**src/rtl/line_scheduler.sv**
```systemverilog
// line_scheduler: walks a circular FIFO of board lines (rows then columns).
// For each line it sends a header word, then every stored option pattern, to
// an external solver. After the solver's verdict the line is dropped or
// re-queued. A watchdog on the number of line evaluations flags a solve that
// cannot converge.
module line_scheduler #(
  parameter int SIZE      = 3,
  parameter int MAX_OPTS  = 8,
  parameter int MAX_EVALS = 64,
  localparam int LINES    = 2 * SIZE,
  localparam int LW       = $clog2(LINES),
  localparam int OW       = $clog2(MAX_OPTS),
  localparam int EW       = $clog2(MAX_EVALS + 1),
  localparam int CW       = $clog2(LINES + 1)
) (
  input  logic               clk,
  input  logic               rst,
  input  logic               start,
  output logic [LW-1:0]      cnt_addr,
  input  logic [OW:0]        cnt_data,
  output logic [LW+OW-1:0]   opt_addr,
  input  logic [SIZE-1:0]    opt_data,
  output logic               started,
  output logic [SIZE-1:0]    option,
  output logic               valid_op,
  input  logic               put_back_to_FIFO,
  input  logic               solved,
  output logic               busy,
  output logic               done,
  output logic               stuck,
  output logic [EW-1:0]      evals
);

  typedef enum logic [2:0] {
    S_IDLE,
    S_INIT,
    S_FETCH,
    S_HDR,
    S_OPT,
    S_JUDGE,
    S_DONE,
    S_STUCK
  } state_t;

  state_t state_q, state_d;

  // Circular line FIFO; contents need no reset because occupancy guards them.
  logic [LW-1:0] fifo_q [LINES];
  logic [LW-1:0] head_q, tail_q;
  logic [CW-1:0] occ_q;

  logic [LW-1:0] cur_line_q;
  logic [OW:0]   opt_cnt_q;
  logic [OW-1:0] opt_idx_q;
  logic [OW-1:0] opt_idx_nxt;
  logic          first_hdr_q;
  logic [EW-1:0] evals_q;

  // Control strobes from the FSM into the datapath.
  logic do_init;
  logic do_pop;
  logic do_push;
  logic do_latch_cnt;
  logic adv_idx;
  logic inc_evals;
  logic clear_evals;

  // A count above the storage depth can never be walked, so it is clamped.
  logic [OW:0] cnt_eff;
  assign cnt_eff = (cnt_data > (OW+1)'(MAX_OPTS)) ? (OW+1)'(MAX_OPTS) : cnt_data;

  assign opt_idx_nxt = opt_idx_q + OW'(1);
  assign evals       = evals_q;

  function automatic logic [LW-1:0] ptr_inc(input logic [LW-1:0] p);
    return (p == LW'(LINES - 1)) ? '0 : p + LW'(1);
  endfunction

  // State register; reset drops any solve in flight.
  always_ff @(posedge clk) begin
    if (rst) begin
      state_q <= S_IDLE;
    end else begin
      state_q <= state_d;
    end
  end

  // Next-state logic, output words and datapath strobes per state.
  always_comb begin
    state_d      = state_q;
    do_init      = 1'b0;
    do_pop       = 1'b0;
    do_push      = 1'b0;
    do_latch_cnt = 1'b0;
    adv_idx      = 1'b0;
    inc_evals    = 1'b0;
    clear_evals  = 1'b0;
    cnt_addr     = '0;
    opt_addr     = '0;
    started      = 1'b0;
    option       = '0;
    valid_op     = 1'b0;
    busy         = 1'b0;
    done         = 1'b0;
    stuck        = 1'b0;

    case (state_q)
      S_IDLE: begin
        if (start) begin
          clear_evals = 1'b1;
          state_d     = S_INIT;
        end
      end

      S_INIT: begin
        busy    = 1'b1;
        do_init = 1'b1;
        state_d = S_FETCH;
      end

      S_FETCH: begin
        busy = 1'b1;
        if (occ_q == '0) begin
          state_d = S_DONE;
        end else if (evals_q == EW'(MAX_EVALS)) begin
          state_d = S_STUCK;
        end else begin
          do_pop   = 1'b1;
          cnt_addr = fifo_q[head_q];
          state_d  = S_HDR;
        end
      end

      S_HDR: begin
        busy         = 1'b1;
        valid_op     = 1'b1;
        option       = SIZE'(cur_line_q);
        started      = first_hdr_q;
        opt_addr     = {cur_line_q, OW'(0)};
        do_latch_cnt = 1'b1;
        if (cnt_eff == '0) begin
          inc_evals = 1'b1;
          state_d   = S_FETCH;
        end else begin
          state_d = S_OPT;
        end
      end

      S_OPT: begin
        busy     = 1'b1;
        valid_op = 1'b1;
        option   = opt_data;
        opt_addr = {cur_line_q, opt_idx_nxt};
        adv_idx  = 1'b1;
        if ({1'b0, opt_idx_q} == opt_cnt_q - (OW+1)'(1)) begin
          state_d = S_JUDGE;
        end
      end

      S_JUDGE: begin
        busy      = 1'b1;
        inc_evals = 1'b1;
        if (solved) begin
          state_d = S_DONE;
        end else begin
          do_push = put_back_to_FIFO;
          state_d = S_FETCH;
        end
      end

      S_DONE: begin
        done = 1'b1;
        if (start) begin
          clear_evals = 1'b1;
          state_d     = S_INIT;
        end
      end

      S_STUCK: begin
        stuck = 1'b1;
        if (start) begin
          clear_evals = 1'b1;
          state_d     = S_INIT;
        end
      end

      default: begin
        state_d = S_IDLE;
      end
    endcase
  end

  // FIFO storage: filled with 0..LINES-1 at the start of a solve, re-queued lines at the tail.
  always_ff @(posedge clk) begin
    if (do_init) begin
      for (int i = 0; i < LINES; i++) begin
        fifo_q[i] <= LW'(i);
      end
    end else if (do_push) begin
      fifo_q[tail_q] <= cur_line_q;
    end
  end

  // Pointers, occupancy, current line bookkeeping and the evaluation counter.
  always_ff @(posedge clk) begin
    if (rst) begin
      head_q      <= '0;
      tail_q      <= '0;
      occ_q       <= '0;
      cur_line_q  <= '0;
      opt_cnt_q   <= '0;
      opt_idx_q   <= '0;
      first_hdr_q <= 1'b0;
      evals_q     <= '0;
    end else begin
      if (do_init) begin
        head_q      <= '0;
        tail_q      <= '0;
        occ_q       <= CW'(LINES);
        first_hdr_q <= 1'b1;
      end
      if (do_pop) begin
        cur_line_q <= fifo_q[head_q];
        head_q     <= ptr_inc(head_q);
        occ_q      <= occ_q - CW'(1);
      end
      if (do_push) begin
        tail_q <= ptr_inc(tail_q);
        occ_q  <= occ_q + CW'(1);
      end
      if (do_latch_cnt) begin
        opt_cnt_q   <= cnt_eff;
        opt_idx_q   <= '0;
        first_hdr_q <= 1'b0;
      end
      if (adv_idx) begin
        opt_idx_q <= opt_idx_nxt;
      end
      if (clear_evals) begin
        evals_q <= '0;
      end else if (inc_evals) begin
        evals_q <= evals_q + EW'(1);
      end
    end
  end

endmodule

```
**config.mk**
```make
export PLATFORM = ihp-sg13g2
export DESIGN_NAME = line_scheduler
export DESIGN_NICKNAME = d
export VERILOG_FILES = /design/src/rtl/line_scheduler.sv
export SDC_FILE = /design/constraint.sdc
export NUM_CORES = 1
export LEC_CHECK = 0
export BUFFER_PORTS_ARGS = -buffer_cell sg13g2_buf_1
export CAP_MARGIN = 5
export CORE_MARGIN = 20
export CORE_UTILIZATION = 50
export DETAILED_ROUTE_END_ITERATION = 8
export PLACE_DENSITY_LB_ADDON = 0.3
export SYNTH_ARGS = -nofsm -noshare
export SYNTH_HDL_FRONTEND = slang
export SYNTH_SLANG_ARGS = --single-unit
```
**constraint.sdc**
```tcl
create_clock -name clk -period 1.6 [get_ports clk]
set_input_delay 0.08 -clock clk [delete_from_list [all_inputs] [get_ports clk]]
set_output_delay 0.08 -clock clk [all_outputs]
set_load 0.01 [all_outputs]
```
==> Word-level counts from Yosys, hierarchy flattened <==
Memories as Yosys holds them, arrays and structs flattened. A register that Yosys moved wholly into a read port is not among the register bits.
Index checks and enable logic that the tools add are counted.
{ "totals": {"register_bits": 30, "mem_bits_rw": 18, "input_bits": 12, "elab_cells": 95, "mem_count": 1} }
{ "classes": {"add_sub_neg": 7, "n_lt_le_gt_ge": 1, "eq_ne": 13, "muxes": 50, "n_reduce_logical": 14} }
{ "mem_list": {"columns": ["name", "depth", "word_bits", "read_ports", "rd_clocked_by_memory_dff", "wr", "line", "text"], "rows": [
  ["fifo_q", 6, 3, 1, 1, 6, "48", "logic [LW-1:0] fifo_q [LINES];"]
]} }
{ "op_table": {"columns": ["cell", "n"], "rows": [
  ["$mux 3", 23],
  ["$mux 1", 22],
  ["$eq 3x3->1 const B", 6],
  ["$pmux 3 s6", 1],
  ["$add 3x1->3 const B", 4],
  ["$pmux 6 s2", 1],
  ["$add 7x1->7 const B", 1],
  ["$eq 7x7->1 const B", 1],
  ["$eq 3x2->1 const B", 2],
  ["$logic_not 3->1", 2],
  ["$pmux 3 s2", 1],
  ["$reduce_bool 2->1", 3],
  ["$reduce_or 2->1", 3],
  ["$reduce_or 3->1", 2],
  ["$reduce_or 5->1", 1],
  ["$eq 3x4->1", 1],
  ["$gt 4x4->1 const B", 1],
  ["$logic_not 4->1", 1],
  ["$mux 4", 1],
  ["$sub 4x1->4 const B", 1],
  ["$eq 3x1->1 const B", 1],
  ["$reduce_bool 3->1", 1],
  ["$sub 3x1->3 const B", 1],
  ["$ne 2x1->1 const B", 1],
  ["other kinds (3)", 3]
]} }

==> Longest topological paths before layout <==
Gate-level depths: netlist (run 1).
{ "logic_depth": {"word_depth": 7, "depth_mapped": 8, "depth_no_buf": 6} }

==> Worst setup path after synthesis (run 1) <==
OpenSTA, ideal clock, no wires.
{ "synth_path": {"path_kind": "flip-flop to flip-flop", "startpoint": "register state_q[1]", "endpoint": "register evals_q[6] (netlist: evals[6])", "setup_ps": 124, "arrival_ps": 1101, "path_slack_ps": 375, "path_stages_with_launch": 8, "path_buffers": 1, "cell_sequence": "dfrbpq_1 > buf_8 > nand3b_1 > o21ai_1 > and4_2 > nand4_1 > xor2_1 > nor2_1"} }
{ "synth_between": {"elab_chain_len": 4} }
{ "synth_rtl": {"columns": ["item", "line", "text"], "rows": [
  ["from (decl)", "45", "state_t state_q, state_d;"],
  ["from (signal assigned)", "84", "state_q <= state_d;"],
  ["$eq 3x3->1 or $logic_not 3->1 (tied branches)", "107", "case (state_q)"],
  ["$reduce_or 3->1 (no line)", null, null],
  ["$mux 1", null, null],
  ["$reduce_or 2->1 (no line)", null, null],
  ["to (signal assigned)", "242", "evals_q <= evals_q + EW'(1);"],
  ["to (decl)", "57", "logic [EW-1:0] evals_q;"]
]} }
Several ways; a longest one is shown, not always the timed one.
A chain may end at the register's enable or synchronous reset.

==> Worst setup path in the final report (run 1) <==
{ "layout_path": {"startpoint": "register state_q[2]", "endpoint": "output cnt_addr[0]"} }
{ "layout_between": {"elab_chain_len": 2} }
{ "layout_rtl": {"columns": ["item", "line", "text"], "rows": [
  ["$eq 3x2->1", "107", null],
  ["$mux 3", "107", null],
  ["to (decl)", "19", "output logic [LW-1:0] cnt_addr,"]
]} }
No other way between the ends.

==> results of run 1 <==
-- kinds of logic after synthesis --
group | after synthesis
simple gates | 148
compound gates | 62
flops | 57
buf+inv | 31
mux | 17
xor+xnor | 9
other cells | 1
-- stage by stage --
stage | total power, mW | utilization, % | cells
3_5_place_dp | 2.77 | 57.6 | 418
4_1_cts | 3.97 | 62.4 | 447
2_1_floorplan | 2.62 | - | 381
5_1_grt | 4.17 | 63.1 | 456
3_3_place_gp | 2.75 | 57.6 | 418
6_report | 3.98 | 63.1 | 456
-- cell usage after synthesis (2+ instances only) --
| cell type | n |
|---|---|
| dfrbpq_1 | 57 |
| nand2_1 | 41 |
| nor2_1 | 37 |
| a21oi_1 | 32 |
| o21ai_1 | 22 |
| nor3_1 | 19 |
| inv_1 | 14 |
| buf_1 | 13 |
| nand2b_1 | 12 |
| mux2_1 | 11 |
| and2_1 | 8 |
| nand3b_1 | 7 |
| mux4_1 | 6 |
| a22oi_1 | 5 |
| nor2b_1 | 5 |
| xnor2_1 | 5 |
| nand4_1 | 4 |
| xor2_1 | 4 |
| nand3_1 | 3 |
| nor3_2 | 3 |
| a221oi_1 | 2 |
| buf_8 | 2 |
| or3_1 | 2 |
-- power breakdown --
part	switching, mW	total (mW)	internal (mW)
registers	0.0782	2.12	2.04
logic	0.411	0.675	0.264
clock network	0.421	1.19	0.765
total	0.911	3.98	3.07
-- path summary, 6_finish.rpt --
path / from / end / slack (ns) / depth (start not counted)
hold reg to reg: fifo_q[5][0] / fifo_q[5][0] / 0.30 / 2
setup reg to reg: state_q[0] / fifo_q[4][1] / 0.24 / 7
setup / recovery: state_q[2] / cnt_addr[0] / 0.16 / 6
hold / removal: start / state_q[0] / 0.06 / 4
-- per-layer routing --
metal	track usage, %	vias up	part of all wire, %
Metal5	0	-	0
Metal4	0.0439	0	2.4
Metal3	10.5	43	43
Metal2	17.2	1098	54
Metal1	-	1369	-
-- worst max-delay path: stages (launching register included) --
cell	delay [ns]
dfrbpq_1	0.20
buf_2	0.12
nor2_1	0.09
nand4_1	0.22
buf_2	0.17
a21oi_1	0.11
buf_1	0.12
-- registers in the layout, indices dropped and copies added (netlist names), named ones only --
register     count
opt_cnt_q        4
first_hdr_q      1
cur_line_q       3
occ_q            3
fifo_q          24
evals            7
head_q           3
state_q          3
tail_q           3
opt_idx_q        3
-- final cells by class --
cell class / instances / area (um^2) / share of cell area [%]
tie: 57 / 414 / 6.17
multi-input combinational: 236 / 2450 / 36.5
inverter: 14 / 76.2 / 1.14
timing repair buffer: 68 / 543 / 8.09
clock buffer: 17 / 392 / 5.85
sequential: 57 / 2790 / 41.7
clock inverter: 7 / 38.1 / 0.568
-- what timing repair did --
item	CTS	global route
setup buffers	0	9
endpoints found under the setup margin	1	4
gates resized for setup	0	3
pin swaps	1	1
hold endpoints to repair	6	0
hold buffers	5	0
==> flow_summary.yaml, run 1 <==
sta:
  fin_skew_ns: 0.00537
  slew_headroom_pct: 86.4
  setup_viol: 0
  setup_tns_ns: 0
  drv_fanout: 1
  period_share_pct: 89.9
  fin_ws_ns: 0.162
  hold_slack_ns: 0.0594
  final_max_slew_viol_count: 0
  min_period_ns: 1.44
  rsz0062_at_grt: "false"
  worst_slew_pin_slew_ns: 0.342
  final-hold-violation-count: 0
  max_freq_mhz: 695
drt:
  drc: 0
  wl_metal3_mm: 4.20
  vias_per_cell: 5.50
  routedWlPerCell_um: 21.3
  wl_metal2_mm: 5.29
  wl_metal4_um: 229
  dr_total_vias: 2510
  drt-pass1-iter-count: 4
  routed_wl_mm: 9.72
  drt-initial-drc-count: 138
  drtAntennaViolNets: 0
finish:
  syn_to_final_growth_pct: 22.2
  fin_nets: 463
  drive_above_1_share_pct: 5.70
  diodes: 0
  final_common_cell: "buf_1"
  fillers: 566
  design_area_um2: 6700
  layout_common_cells: "61 x buf_1, 57 x dfrbpq_1, 57 x tiehi"
global_route:
  grt_pass1_wl_mm: 15.9
  grt-ovfl-total: 0
  grt_max_degree: 17
  antenna_found_initial: 0
  grt.total_usage_pct: 6.73
  grt_pass1_vias: 2574
power_and_ir_drop:
  power.density_nw_per_um2: 594
  ir_worst_vdd_mv: 4.43
  power_leakage_nw: 273
worst_setup_path:
  crit_fanout: 7
  crit_required_ns: 1.52
  worstSetupEndpointType: "output port"
  crit_path_start_kind: "register"
  critPathArrivalTime_ns: 1.36
  worstSetupPathType: "reg2out"
floorplan:
  ios: 36
  coreArea_um2: 10600
  die_h_um: 145
  chipWidth_um: 145
  taps: 0
  dieArea_um2: 21000
  initial_core_util_pct: 51.6
  num_rows: 27
status:
  violations: "max-fanout violations"
  status: "finished, violations left"
clock_network:
  h-tree-depth: 4
  worst_skew_pair.late_latency_ns: 0.34
  cts.sink_count: 57
  cts_buffer_depth: 2
  numCtsBuffers: 17
  cts_tree: "built"
  root_buffer: "buf_4"
  path_clk_slew_ns: 0.03
synthesis:
  ys_types: 34
  synth_xor_area_share_pct: 2.38
  yosys_most_used_dff: "dfrbpq_1"
  ys.warnings.count: 1
  synth_seq_cells: 57
  synth_top_area_cell: "dfrbpq_1"
  synthMuxAreaShare_pct: 7.80
  synth.area.top_cells: "dfrbpq_1 51%, nand2_1 5.4%, a21oi_1 5.3%, nor2_1 4.9%, mux4_1 4.2%"
  synthesis.area_um2: 5490
  synth_comb_area_leader: "simple AND/OR/NAND/NOR gates"
  synth_cells: 325
  seq_area_frac_synth_pct: 50.9
  yosys.area.top_type_share_pct: 50.9
  synth-simple-area-share_pct: 23.7
  synth.avg_cell_area_um2: 16.9
  synth-compound-area-share_pct: 10.7
placement:
  gp_congestion: 0.520
  pre_cts_slack_ns: 0.256
  numPortBuffers: 35
  hpwl_mm: 7.41
  dpl-instance-area_um2: 6120
min_path:
  min_path_type: "in2reg"
flow_run:
  drv_cap: 0
(Power assumes the default switching activity.)
==> run 2, diff against run 1 <==
--- a/config.mk
+++ b/config.mk
@@ -11,6 +11,7 @@
 export CORE_UTILIZATION = 50
 export DETAILED_ROUTE_END_ITERATION = 8
 export PLACE_DENSITY_LB_ADDON = 0.3
+export REMOVE_ABC_BUFFERS = 1
 export SYNTH_ARGS = -nofsm -noshare
 export SYNTH_HDL_FRONTEND = slang
 export SYNTH_SLANG_ARGS = --single-unit
==> constraint.sdc (replaced) <==
create_clock -name clk -period 1.2 [get_ports clk]
set_input_delay 0.06 -clock clk [delete_from_list [all_inputs] [get_ports clk]]
set_output_delay 0.06 -clock clk [all_outputs]
set_load 0.01 [all_outputs]
==> run 2 against run 1 <==
  * The run ends with max-fanout violations, negative setup slack unresolved
  * Worst setup slack worse by 0.23 ns
  * Critical path depth is 4 higher
  * Power increased by 44%
==> flow_summary.yaml, run 2 (synthesized netlist as in run 1, its figures left out) <==
power_and_ir_drop:
  power_leakage_nw: 246
  pwr-share-seq_pct: 49.5
  power.density_nw_per_um2: 763
  combinationalPowerShare_pct: 23.1
  ir_worst_vdd_mv: 11.0
  power_mw: 5.75
  switching_power_mw: 1.37
  clockPowerShare_pct: 27.4
  p_int_mw: 4.38
  p_sw_share_pct: 23.9
worst_setup_path:
  path_common_cell: "buf_1"
  cpLargestDelayFamily: "buffers and inverters"
  slowest_delay_ns: 0.20
  crit_required_ns: 1.40
  worstPathCellList: "buf_1 -> buf_1 -> nor2b_2 -> nand3_1 -> buf_4 -> buf_1 -> nor3_2 -> buf_8 -> a21oi_1 -> nor2_1"
  worstSetupEndpointType: "register"
  critPathArrivalTime_ns: 1.47
  worstSetupPathType: "reg2reg"
  cpMaxStageDelayCell: "dfrbpq_2"
  crit_path_start_kind: "register"
  crit_fanout: 7
  critPathBufInv: 5
sta:
  rsz0062_at_grt: "true"
  setup_viol: 25
  drv_fanout: 1
  fin_ws_ns: -0.0678
  slew_headroom_pct: 91.4
  max_freq_mhz: 789
  final-hold-violation-count: 0
  worst_slew_pin_slew_ns: 0.214
  final_max_slew_viol_count: 0
  hold_slack_ns: 0.0749
  min_period_ns: 1.27
  period_share_pct: 106
  fin_skew_ns: 0.00356
  setup_tns_ns: -0.589
placement:
  dpl-instance-area_um2: 6280
  gp_congestion: 0.540
  hpwl_mm: 7.50
  numPortBuffers: 35
global_route:
  grt_pass1_vias: 2761
  grt.total_usage_pct: 7.00
  grt_max_degree: 17
  grt-ovfl-total: 0
  antenna_found_initial: 0
  grt_pass1_wl_mm: 16.6
drt:
  drt-pass1-iter-count: 4
  drt-initial-drc-count: 141
  dr_total_vias: 2819
  routedWlPerCell_um: 22.1
  drc: 0
  vias_per_cell: 5.59
  routed_wl_mm: 11.1
  drtAntennaViolNets: 0
finish:
  layout_common_cells: "73 x buf_1, 57 x tiehi, 46 x dfrbpq_1"
  fin_nets: 511
  design_area_um2: 7540
  regMostFlops: "fifo_q"
  drive_above_1_share_pct: 24.4
  largest_reg_flops: 24
  diodes: 0
  final_common_cell: "buf_1"
  syn_to_final_growth_pct: 37.4
floorplan:
  coreArea_um2: 10600
  ios: 36
  die_h_um: 145
  dieArea_um2: 21000
  initial_core_util_pct: 51.6
  num_rows: 27
  taps: 0
  chipWidth_um: 145
clock_network:
  numCtsBuffers: 17
  h-tree-depth: 4
  cts.sink_count: 57
  cts_tree: "built"
  worst_skew_pair.late_latency_ns: 0.33
  path_clk_slew_ns: 0.03
  root_buffer: "buf_4"
  cts_buffer_depth: 2
min_path:
  min_path_type: "in2reg"
status:
  violations: "max-fanout violations, negative setup slack"
  status: "finished, violations left"
flow_run:
  drv_cap: 0
run 2: repair_timing:
action                                 4_1_cts  5_1_grt
setup buffers                               18       25
endpoints found under the hold margin        7        0
pin swaps                                    6       30
gates resized for setup                     40       63
setup endpoints to repair                   20       54
hold buffers                                 5        0
run 2: final cells by class:
type,instances,area (um^2)
Clock buffer,17,392
Clock inverter,7,38.1
Fill cell,475,3090
Inverter,14,83.5
Multi-Input combinational cell,236,2670
Sequential cell,57,2810
Tie cell,57,414
Timing Repair Buffer,116,1130
run 2: worst register-to-register path: cells and delay by family (launching register included):
kind	cells	stage delay, ns
compound gates	1	0.04
flops	1	0.20
simple gates	4	0.42
buf+inv	5	0.49
run 2: through the flow:
step                      setup slack, ns  instances  util, %
final                             -0.0678        504     70.9
after detailed placement          0.00722        438     59.1
after global placement             0.0295        438     59.1
after floorplan                    -0.169        364        -
after global routing               -0.166        504     70.9
after CTS                         -0.0423        484     66.3
run 2: final timing paths:
check,startpoint,to,slack (ns),cells past startpoint
worst max-delay path,state_q[0],tail_q[1],-0.07,10
worst min-delay path,start,state_q[0],0.07,4
worst max register to register,state_q[0],tail_q[1],-0.07,10
worst min register to register,fifo_q[5][2],fifo_q[5][2],0.30,2
run 2: power by group through the flow:
stage               Clock [mW]  Combinational, mW  Sequential, mW
global placement             0              0.892            2.83
CTS                       1.61               1.06            2.84
detailed placement           0              0.913            2.84
global route              1.69               1.45            2.85
floorplan                    0              0.561            2.84
finish                    1.58               1.33            2.85
run 2: routing by layer:
metal / track usage [%] / routed length [um] / up-vias
Metal4: 0 / 539 / 2
Metal1: - / - / 1469
Metal3: 10.5 / 4520 / 91
Metal5: 0 / 13 / -
Metal2: 18.5 / 6060 / 1257
==> run 3, diff against run 2 <==
--- a/config.mk
+++ b/config.mk
@@ -5,6 +5,7 @@
 export SDC_FILE = /design/constraint.sdc
 export NUM_CORES = 1
 export LEC_CHECK = 0
+export ABC_AREA = 1
 export BUFFER_PORTS_ARGS = -buffer_cell sg13g2_buf_1
 export CAP_MARGIN = 5
 export CORE_MARGIN = 20
==> run 3 against run 2 <==
  * The flow still finishes with violations (max-fanout violations, negative setup slack)
  * Power increased by 4.4%
  * First-iteration DRC count increased by 7.1%
  * Via count increased by 14%
  * Combinational power increased by 9%
  * Clock skew decreased by 0.00069 ns
  * Core utilization decreased by 1.6 points
  * Clock power about the same
  * Global-route usage increased by 0.69 points
  * Final cell count increased by 15%
  * Critical endpoint is now cnt_addr[0]
  * Largest power group unchanged
  * Highest routed layer unchanged
==> flow_summary.yaml, run 3 <==
sta:
  slew_headroom_pct: 91.4
  fin_ws_ns: -0.0751
  min_period_ns: 1.28
  setup_tns_ns: -0.575
  final-hold-violation-count: 0
  worst_slew_pin_slew_ns: 0.215
  period_share_pct: 106
  drv_fanout: 1
  rsz0062_at_grt: "true"
  fin_skew_ns: 0.00287
  max_freq_mhz: 784
  final_max_slew_viol_count: 0
  setup_viol: 18
synthesis:
  synthesis.area_um2: 5690
  yosys.area.top_type_share_pct: 49.1
  synth.most_common_cell: "nand2_1"
  ys.warnings.count: 1
  synth.area.top_cells: "dfrbpq_1 49%, nand2_1 10%, o21ai_1 6.7%, nor2_1 6.4%, inv_1 4.9%"
  ys_types: 31
  synth_cells: 405
  seq_area_frac_synth_pct: 49.1
  synth_common_cells: "79 x nand2_1, 57 x dfrbpq_1, 51 x inv_1"
  synth.avg_cell_area_um2: 14.0
  synth_seq_cells: 57
  yosys_most_used_dff: "dfrbpq_1"
  synth_top_area_cell: "dfrbpq_1"
floorplan:
  taps: 0
  die_h_um: 147
  num_rows: 27
  chipWidth_um: 147
  dieArea_um2: 21500
  ios: 36
  initial_core_util_pct: 52.6
  coreArea_um2: 10800
finish:
  largest_reg_flops: 24
  syn_to_final_growth_pct: 32.0
  layout_common_cells: "69 x nand2_1, 68 x buf_1, 57 x tiehi"
  fin_nets: 587
  fin_cells: 580
  diodes: 0
  final_common_cell: "nand2_1"
  drive_above_1_share_pct: 18.6
  regMostFlops: "fifo_q"
drt:
  routedWlPerCell_um: 20.9
  drt-initial-drc-count: 151
  dr_total_vias: 3209
  routed_wl_mm: 12.1
  drtAntennaViolNets: 0
  drc: 0
  vias_per_cell: 5.53
  drt-pass1-iter-count: 4
placement:
  dpl.cell_count: 507
  hpwl_mm: 8.33
  numPortBuffers: 35
  gp_congestion: 0.494
clock_network:
  cts_buffer_depth: 2
  cts.sink_count: 57
  h-tree-depth: 4
  worst_skew_pair.late_latency_ns: 0.32
  path_clk_slew_ns: 0.03
  root_buffer: "buf_4"
  numCtsBuffers: 17
  cts_tree: "built"
worst_setup_path:
  crit_required_ns: 1.14
  rrSetupSlack_ns: -0.05
  crit_fanout: 6
  worstSetupEndpointType: "output port"
  worstSetupPathType: "reg2out"
  crit_path_start_kind: "register"
  critPathArrivalTime_ns: 1.22
status:
  status: "finished, violations left"
  violations: "max-fanout violations, negative setup slack"
global_route:
  grt.total_usage_pct: 7.69
  antenna_found_initial: 0
  grt_pass1_vias: 3051
  grt_max_degree: 17
  grt-ovfl-total: 0
  grt_pass1_wl_mm: 18.8
power_and_ir_drop:
  power.density_nw_per_um2: 799
  ir_worst_vdd_mv: 14.8
  power_leakage_nw: 246
flow_run:
  drv_cap: 0
min_path:
  min_path_type: "in2reg"
==> run 3: cell count changes after synthesis, sizes merged, moves of 8 or more <==
cell	previous run	this run
inv	14	60
nand2	41	83
o21ai	22	42
nor2	38	55
nand3	3	17
mux2	11	0
buf	17	7
a22oi	5	13
==> run 3: per-stage QoR <==
stage	total power, mW	worst slack (ns)	hold slack [ns]	cell area, um^2	utilization, %
after CTS	5.86	-0.0607	0.0348	7270	67.2
after floorplan	3.73	0.00457	0.113	6000	-
after detailed placement	4.09	0.0147	0.266	6420	59.3
final	6.00	-0.0751	0.0385	7510	69.4
after global placement	4.05	0.0772	0.260	6420	59.3
after global routing	6.27	-0.176	0.0538	7510	69.4
==> run 3: final timing paths <==
path                startpoint           end  cells past startpoint
setup / recovery      occ_q[1]   cnt_addr[0]                     10
hold / removal             rst  opt_idx_q[0]                      3
setup reg to reg    state_q[1]  fifo_q[7][0]                     11
hold reg to reg   fifo_q[5][1]  fifo_q[5][1]                      2
==> run 3: layer usage <==
layer / wire length, um / GRT usage, %
Metal5: 10 / 0
Metal3: 4810 / 11.1
Metal2: 6510 / 20.0
Metal4: 807 / 0.924
==> run 3: final cells by class <==
cell class                      count  area [um^2]
Fill cell                         541         3320
Tie cell                           57          414
Sequential cell                    57         2800
Clock buffer                       17          392
Clock inverter                      7         38.1
Multi-Input combinational cell    280         2550
Inverter                           60          390
Timing Repair Buffer              102          920
==> run 3: logic make-up (layout without fill, tap and decap cells) <==
kind of cell              after synthesis  after routing  share of synthesized area, %
and+or+nand+nor                       193            193                          27.8
AOI/OAI and AO/OA                      82             82                          13.6
buffers and inverters                  67            186                          8.10
DFF                                    57             57                          49.1
xor gates and xnor gates                5              5                          1.28
other                                   1             57                         0.128
==> run 3: repair_timing <==
item                                   CTS  global route
endpoints found under the hold margin    4             0
hold buffers                             6             0
setup buffers                           34            17
pin swaps                                9            18
setup endpoints to repair               14            52
resized for setup                       30            36
==> run 3: critical path, cell delays in order (launching register included) <==
cell	delay, ns
dfrbpq_1	0.20
inv_2	0.05
nand2_2	0.04
nor2_1	0.04
inv_1	0.06
nand3_1	0.13
buf_8	0.12
inv_8	0.03
nand3_1	0.10
inv_1	0.05
buf_2	0.09
==> run 3: power by group <==
group          total, mW  switching, mW  internal [mW]
sequential          2.97          0.119           2.85
combinational       1.45          0.887          0.567
clock               1.58          0.562           1.02
